<file path="config.mk">
export PLATFORM = ihp-sg13g2
export DESIGN_NAME = pe_lane_tile
export DESIGN_NICKNAME = d
export VERILOG_FILES = /design/src/rtl/pe_lane_pkg.sv /design/src/rtl/pe_lane_tile_mac.sv /design/src/rtl/pe_lane_tile.sv
export SDC_FILE = /design/constraint.sdc
export NUM_CORES = 2
export LEC_CHECK = 0
export BUFFER_PORTS_ARGS = -buffer_cell sg13g2_buf_2
export CAP_MARGIN = 25
export CORE_UTILIZATION = 50
export DETAILED_ROUTE_END_ITERATION = 8
export PLACE_DENSITY = 0.68
export SYNTH_ARGS = -nofsm -noshare
export SYNTH_HDL_FRONTEND = slang
export SYNTH_HIERARCHICAL = 1
export SYNTH_SLANG_ARGS = --single-unit
</file>
<file path="constraint.sdc">
create_clock -name clk -period 3.3 [get_ports clk]
set_input_delay 0.33 -clock clk [delete_from_list [all_inputs] [get_ports clk]]
set_output_delay 0.33 -clock clk [all_outputs]
set_load 0.01 [all_outputs]
</file>
<file path="src/rtl/pe_lane_pkg.sv">
// Shared types and helpers for the pe_lane_tile MAC column tile.
// Build with PE_LANE_SAT_EN defined for saturating accumulate and output formatting.
package pe_lane_pkg;

  typedef enum logic [1:0] {
    MODE_MAC_V     = 2'd0,
    MODE_MAC_TOP   = 2'd1,
    MODE_CLR_MAC_V = 2'd2,
    MODE_FLUSH     = 2'd3
  } mode_e;

  typedef enum logic [2:0] {
    ST_IDLE,
    ST_ACCUM,
    ST_WAIT,
    ST_DRAIN,
    ST_DONE
  } state_e;

  localparam int WAIT_CYCLES = 2;

  // Caller sign-extends acc to 64 bits and keeps the low `width` bits of the result.
  function automatic logic [63:0] fmt_out(input logic signed [63:0] acc,
                                          input int shift, input int width);
    logic signed [63:0] s;
    s = acc >>> shift;
`ifdef PE_LANE_SAT_EN
    if (s > (64'sd1 <<< (width - 1)) - 64'sd1)
      s = (64'sd1 <<< (width - 1)) - 64'sd1;
    else if (s < -(64'sd1 <<< (width - 1)))
      s = -(64'sd1 <<< (width - 1));
    return s;
`else
    return s & ((64'sd1 <<< width) - 64'sd1);
`endif
  endfunction

endpackage

</file>
<file path="src/rtl/pe_lane_tile_mac.sv">
// One MAC lane: registered signed product (stage 2) and accumulator (stage 3).
// acc_nxt_o exposes the accumulator's next value so the drain can load it on the update edge.
module pe_lane_mac #(
  parameter int WIDTH_DATA = 16,
  parameter int WIDTH_ACC  = 32
) (
  input  logic                  clk,
  input  logic                  rst,
  input  logic                  clr_i,
  input  logic                  valid_i,
  input  logic [WIDTH_DATA-1:0] a_i,
  input  logic [WIDTH_DATA-1:0] b_i,
  output logic [WIDTH_ACC-1:0]  acc_nxt_o
);

  logic signed [2*WIDTH_DATA-1:0] mul;
  logic [WIDTH_ACC-1:0] prod_q, acc_q, acc_d;
  logic                 v2_q;

  assign mul = $signed(a_i) * $signed(b_i);

`ifdef PE_LANE_SAT_EN
  logic [WIDTH_ACC:0] sum;
  assign sum = {acc_q[WIDTH_ACC-1], acc_q} + {prod_q[WIDTH_ACC-1], prod_q};
`else
  logic [WIDTH_ACC-1:0] sum;
  assign sum = acc_q + prod_q;
`endif

  always_comb begin
    acc_d = acc_q;
    if (clr_i) begin
      acc_d = '0;
    end else if (v2_q) begin
`ifdef PE_LANE_SAT_EN
      // Differing top two bits of the extended sum means signed overflow.
      if (sum[WIDTH_ACC] != sum[WIDTH_ACC-1])
        acc_d = sum[WIDTH_ACC] ? {1'b1, {(WIDTH_ACC-1){1'b0}}} : {1'b0, {(WIDTH_ACC-1){1'b1}}};
      else
        acc_d = sum[WIDTH_ACC-1:0];
`else
      acc_d = sum;
`endif
    end
  end

  always_ff @(posedge clk) begin
    if (rst) begin
      prod_q <= '0;
      v2_q   <= 1'b0;
      acc_q  <= '0;
    end else begin
      prod_q <= WIDTH_ACC'(mul);
      v2_q   <= valid_i;
      acc_q  <= acc_d;
    end
  end

  assign acc_nxt_o = acc_d;

endmodule

</file>
<file path="src/rtl/pe_lane_tile.sv">
// Multi-lane signed MAC tile: accumulate k_len broadcast beats, then drain lanes on bot_*.
// PE_LANE_SAT_EN selects saturating arithmetic in the lanes and output formatter.
module pe_lane_tile
  import pe_lane_pkg::*;
#(
  parameter int WIDTH_DATA = 16,
  parameter int WIDTH_ACC  = 32,
  parameter int NUM_LANES  = 4,
  parameter int CNT_WIDTH  = 8,
  parameter int OUT_SHIFT  = 8
) (
  input  logic                            clk,
  input  logic                            rst,
  input  logic                            start_i,
  input  logic [1:0]                      mode_i,
  input  logic [CNT_WIDTH-1:0]            k_len_i,
  input  logic                            in_valid_i,
  output logic                            in_ready_o,
  input  logic [NUM_LANES*WIDTH_DATA-1:0] v_bus_data_i,
  input  logic [NUM_LANES*WIDTH_DATA-1:0] top_data_i,
  input  logic [WIDTH_DATA-1:0]           h_bus_data_i,
  output logic                            bot_valid_o,
  input  logic                            bot_ready_i,
  output logic [WIDTH_DATA-1:0]           bot_data_o,
  output logic [$clog2(NUM_LANES)-1:0]    bot_lane_o,
  output logic                            busy_o,
  output logic                            done_o
);

  localparam int LW = $clog2(NUM_LANES);
  localparam logic [LW-1:0] LAST = LW'(NUM_LANES - 1);

  state_e                        state_q, state_d;
  mode_e                         mode_q, mode_d;
  logic [CNT_WIDTH-1:0]          rem_q, rem_d;
  logic [1:0]                    wait_q, wait_d;
  logic [NUM_LANES*WIDTH_DATA-1:0] a_q;
  logic [WIDTH_DATA-1:0]         b_q;
  logic                          v1_q;
  logic                          bot_valid_q, bot_valid_d;
  logic [WIDTH_DATA-1:0]         bot_data_q, bot_data_d;
  logic [LW-1:0]                 bot_lane_q, bot_lane_d, lane_sel;
  logic                          accept, clr_acc, load_sel;
  logic [WIDTH_ACC-1:0]          acc_nxt [NUM_LANES];

  assign in_ready_o = (state_q == ST_ACCUM) && (rem_q != '0);
  assign accept     = in_valid_i && in_ready_o;
  assign clr_acc    = (state_q == ST_IDLE) && start_i && (mode_i == MODE_CLR_MAC_V);

  always_comb begin
    state_d     = state_q;
    mode_d      = mode_q;
    rem_d       = rem_q;
    wait_d      = wait_q;
    bot_valid_d = bot_valid_q;
    bot_lane_d  = bot_lane_q;
    lane_sel    = '0;
    load_sel    = 1'b0;
    case (state_q)
      ST_IDLE: if (start_i) begin
        mode_d = mode_e'(mode_i);
        rem_d  = k_len_i;
        if (mode_i == MODE_FLUSH || k_len_i == '0) begin
          state_d  = ST_DRAIN;
          load_sel = 1'b1;
        end else begin
          state_d = ST_ACCUM;
        end
      end
      ST_ACCUM: if (accept) begin
        rem_d = rem_q - 1'b1;
        if (rem_q == CNT_WIDTH'(1)) begin
          state_d = ST_WAIT;
          wait_d  = 2'(WAIT_CYCLES - 1);
        end
      end
      ST_WAIT: begin
        if (wait_q == '0) begin
          state_d  = ST_DRAIN;
          load_sel = 1'b1;
        end else begin
          wait_d = wait_q - 1'b1;
        end
      end
      ST_DRAIN: if (bot_ready_i) begin
        if (bot_lane_q == LAST) begin
          state_d     = ST_DONE;
          bot_valid_d = 1'b0;
        end else begin
          lane_sel = bot_lane_q + 1'b1;
          load_sel = 1'b1;
        end
      end
      ST_DONE: state_d = ST_IDLE;
      default: state_d = ST_IDLE;
    endcase
    if (load_sel) begin
      bot_valid_d = 1'b1;
      bot_lane_d  = lane_sel;
    end
  end

  // Drain loads read next-state accumulators so the last beat lands on the WAIT->DRAIN edge.
  always_comb begin
    bot_data_d = bot_data_q;
    if (load_sel)
      bot_data_d = WIDTH_DATA'(fmt_out(64'($signed(acc_nxt[lane_sel])), OUT_SHIFT, WIDTH_DATA));
  end

  always_ff @(posedge clk) begin
    if (rst) begin
      state_q     <= ST_IDLE;
      mode_q      <= MODE_MAC_V;
      rem_q       <= '0;
      wait_q      <= '0;
      a_q         <= '0;
      b_q         <= '0;
      v1_q        <= 1'b0;
      bot_valid_q <= 1'b0;
      bot_data_q  <= '0;
      bot_lane_q  <= '0;
    end else begin
      state_q     <= state_d;
      mode_q      <= mode_d;
      rem_q       <= rem_d;
      wait_q      <= wait_d;
      a_q         <= (mode_q == MODE_MAC_TOP) ? top_data_i : v_bus_data_i;
      b_q         <= h_bus_data_i;
      v1_q        <= accept;
      bot_valid_q <= bot_valid_d;
      bot_data_q  <= bot_data_d;
      bot_lane_q  <= bot_lane_d;
    end
  end

  for (genvar g = 0; g < NUM_LANES; g++) begin : g_lane
    pe_lane_mac #(
      .WIDTH_DATA(WIDTH_DATA),
      .WIDTH_ACC (WIDTH_ACC)
    ) u_mac (
      .clk      (clk),
      .rst      (rst),
      .clr_i    (clr_acc),
      .valid_i  (v1_q),
      .a_i      (a_q[g*WIDTH_DATA +: WIDTH_DATA]),
      .b_i      (b_q),
      .acc_nxt_o(acc_nxt[g])
    );
  end

  assign bot_valid_o = bot_valid_q;
  assign bot_data_o  = bot_data_q;
  assign bot_lane_o  = bot_lane_q;
  assign busy_o      = (state_q != ST_IDLE);
  assign done_o      = (state_q == ST_DONE);

endmodule
</file>
### Word level (Yosys, flattened, before mapping)

Index checks and enable logic that the tools add are counted.

* register bits: 372
* latch bits: 0
* bits in writable memories: 0
* memory bits (read-only): 0
* input bits: 159
* output and inout bits: 22
* logic and storage cells: 108
* memories: 0

* $add $sub $neg: 7
* multipliers: 4
* div/mod/pow operators: 0
* $lt $le $gt $ge: 1
* equality and inequality tests: 16
* shift-type cells: 0
* muxes and demuxes: 40
* bitwise gates (word level): 1
* reductions and logical operators: 20

Operators by type and width (count)
* $mux 32: 8
* $add 32x32->32: 4
* $mul 16x16->32: 4
* $bmux 32 s2: 1
* $mux 64: 1
* $mux 24: 2
* $mux 3: 6
* $mux 8: 2
* $pmux 8 s2: 1
* $mux 2: 7
* $ne 2x2->1 const B: 6
* $pmux 3 s4: 1
* $reduce_bool 2->1: 5
* $mux 1: 9
* $eq 8x1->1 const B: 1
* $logic_not 8->1: 1
* $reduce_bool 8->1: 1
* $sub 8x1->8 const B: 1
* $eq 2x2->1 const B: 3
* $eq 3x2->1 const B: 2
* $reduce_and 3->1: 2
* $reduce_and 6->1: 1
* $logic_and 1x1->1: 4
* $pmux 2 s2: 1
* other kinds (15): 15

### Depth between registers and ports, before layout

* depth in word-level cells: 8
* depth in mapped cells: 30

### Cells and area by module

Netlist, hierarchy kept.

By module, submodules not included
* pe_lane_mac: times used 4, cells an instance 2816, area each 31043.3 µm², seq. area each 3184.3 µm²
* pe_lane_tile: times used 1, cells an instance 611, area each 10414.6 µm², seq. area each 5633.7 µm²

### Worst setup path after synthesis

OpenSTA, ideal clock, no wires.

* path kind: reg2reg
* from: register b_q[5]
* to: register g_lane[0].u_mac.prod_q[30]
* setup time: 0.124 ns
* arrival: 3.459 ns
* required time: 3.176 ns
* slack: -0.283 ns
* cell stages (with the launch flop): 30
* buffers on the path: 5
* clock period less this slack: 3.583 ns
* path through: dfrbpq_1 buf_8 nand2_2 xor2_1 xor2_1 xnor2_1 xor2_1 xnor2_1 xnor2_1 buf_4 a21oi_1 a221oi_1 xor2_1 a221oi_1 o21ai_1 nand4_1 nand2_2 o21ai_1 buf_4 a221oi_1 o21ai_1 buf_4 a22oi_1 buf_4 o21ai_1 a22oi_1 o21ai_1 a21oi_1 xnor2_1 nor2_1

* longest elaborated chain between the ends: 1

RTL lines
* from (decl): RTL line pe_lane_tile.sv:38 `logic [WIDTH_DATA-1:0] b_q;`
* from (signal assigned): RTL line pe_lane_tile.sv:128 `b_q <= h_bus_data_i;`
* $mul 16x16->32: RTL line pe_lane_tile_mac.sv:20 `assign mul = $signed(a_i) * $signed(b_i);`
* to (signal assigned): RTL line pe_lane_tile_mac.sv:53 `prod_q <= WIDTH_ACC'(mul);`
* to (decl): RTL line pe_lane_tile_mac.sv:17 `logic [WIDTH_ACC-1:0] prod_q, acc_q, acc_d;`

No other way between the ends.
A chain may end at the register's enable or synchronous reset.

### Worst setup path in the final report

* from: register b_q[6]
* to: register g_lane[3].u_mac.prod_q[23]

* longest elaborated chain between the ends: 1

RTL lines (RTL line)
* $mul 16x16->32: pe_lane_tile_mac.sv:20
* to (signal assigned): pe_lane_tile_mac.sv:53
* to (decl): pe_lane_tile_mac.sv:17

No other way between the ends.

==> results.toml <==
[setup_path]
rrSetupSlack_ns = -0.53
critPathSlowestCell = "a221oi_1"
cp.required_ns = 3.49
end_kind = "flip-flop"
critPathKind = "reg -> reg"
crit_top_cell = "buf_1"
cp_max_fo = 7
cp-start-kind = "flip-flop"
worstPathArrival_ns = 4.02
cpPeakStageDelay_ns = 0.23

[clock_tree]
clk_latency_ns = 0.31
cts_root_buf = "buf_16"
cts_buffers = 49
cts_htree_levels = 3
cts_max_path_buffers = 3
cts_tree = "built"
clock_sink_count = 311
clk_pin_slew_ns = 0.03
cts_hold_buf = 0

[global_routing]
grt_max_degree = 9
grt_use_total = 0.129
antenna_found_initial = 5
overflow = 0
grt_pass1_wl_um = 403000
grt_pass1_vias = 64500

[timing]
fin_crit_sh = 1.16
hold_viol = 0
skew_ns = 0.0272
maxSlewHeadroom = 0.700
drv_fanout = 0
worstMarginPinSlew_ns = 0.751
drv_slew = 0
rsz0062_at_grt = "yes"
setup_ws_ns = -0.529
period_minus_slack_ns = 3.83
whs_ns = 0.180
setup_viol = 25
fmax_mhz = 261

[synth]
yosysWarningCount = 7
synthCells = 9295
synth_area_sq_um = 107000
syn_avg_cell_area_sq_um = 11.5

[routing]
wirelength_um = 261000
drc = 0
ant_nets = 0
wire_per_inst_um = 21.2
vias = 69400
drt-initial-drc-count = 4192
via_per_inst = 5.64
drt-pass1-iter-count = 5

[power]
intPower_w = 0.0133
pwr-share-comb = 0.540
p_seq_frac = 0.292
p_clk_frac = 0.168
power.density_nw_per_um2 = 155
p_leak_nw = 5710
p_switching_w = 0.00752
p_sw_frac = 0.362
ir_drop_uv = 6560

[place]
hpwlAfterDp_um = 215000
io_buffers = 180
gp_congestion = 0.517

[status]
outcome = "complete, but fails checks"
violations = "negative setup slack"

[min_path]
holdCritPathClass = "in -> reg"

[finish]
area_growth_pct = 25.2
final_layout_size_suffix_gt1_frac = 0.0930
fin_nets = 12500
final_util = 0.629

[floorplanning]
taps = 0
initial_core_util = 0.502
die-width_um = 498
die_h_um = 498
die_area_sq_um = 248000
core-area_sq_um = 213000
num_rows = 122
pin_count = 181

[flow_run]
max_cap_violations = 0
-- critical path: cells and delay by family, from the launching register on --
kind	cells	cell delay (ns)
buffers and inverters	13	1.06
flip-flops	1	0.19
AND/OR/NAND/NOR	8	0.63
XOR/XNOR	5	0.57
AO/OA/AOI/OAI	9	1.27
-- metrics by stage --
step           instances  TNS, ns  power (W)  cell area (sq um)  setup WS [ns]
6_report           12300    -5.82     0.0208             134000         -0.529
2_1_floorplan       9601   -0.521     0.0131             109000         -0.131
4_1_cts            12200    -3.52     0.0203             131000         -0.274
3_5_place_dp       11800    -6.22     0.0163             125000         -0.469
5_1_grt            12300   -14.33     0.0222             134000         -0.845
3_3_place_gp       11800    -3.22     0.0160             125000         -0.300
-- cell type report --
cell class,instances,area [sq um]
antenna,1,5.44
clock buffer,50,2270
clock inverter,2,12.7
fill,11800,79100
inverter,301,1650
multi-input combinational,7641,80100
sequential,311,15300
tie,311,2260
timing repair buffer,3682,32600
-- routing by layer --
metal | wire length [um] | vias to the layer above | part of all wire | track usage
Metal1 | - | 36400 | - | -
Metal2 | 131000 | 30300 | 0.50 | 0.311
Metal3 | 114000 | 2670 | 0.44 | 0.210
Metal4 | 16300 | 22 | 0.062 | 0.00539
Metal5 | 120 | - | 0.00046 | 0
-- registers in the layout, indices dropped and copies added, names as in the netlist --
register             cells
a_q                     64
b_q                     16
bot_data_o              16
bot_lane_o               2
bot_valid_o              1
g_lane.u_mac/acc_q      96
g_lane.u_mac/prod_q     96
g_lane.u_mac/v2_q        4
mode_q                   2
rem_q                    8
state_q                  3
v1_q                     1
wait_q                   2
-- power groups by stage --
stage	Clock, W	Sequential, W	Combinational (W)
floorplan	0	0.00586	0.00720
global placement	0	0.00609	0.00990
detailed placement	0	0.00610	0.0102
CTS	0.00354	0.00607	0.0107
global route	0.00370	0.00611	0.0124
finish	0.00350	0.00607	0.0112
-- placed cells by master (no fill, tap or decap), types with 215 or more instances in the layout --
cell type	instances
a21oi_1	424
a22oi_1	257
and2_1	253
buf_1	2852
buf_2	548
dfrbpq_1	294
inv_1	294
nand2_1	1501
nand4_1	215
nor2_1	607
o21ai_1	818
tiehi	311
xnor2_1	1345
xor2_1	476
-- final timing paths --
| check | cells past startpoint | end | start |
|---|---|---|---|
| worst max-delay path | 35 | g_lane[3].u_mac/prod_q[23] | b_q[6] |
| worst min-delay path | 2 | b_q[12] | h_bus_data_i[12] |
| worst max register to register | 35 | g_lane[3].u_mac/prod_q[23] | b_q[6] |
| worst min register to register | 2 | wait_q[1] | wait_q[1] |
-- repair_timing --
action / in CTS / in global routing
pin swaps: 324 / 464
setup endpoints to repair: 28 / 45
setup buffers: 333 / 242
resized for setup: 190 / 358
Power figures use the tool's default switching activity.
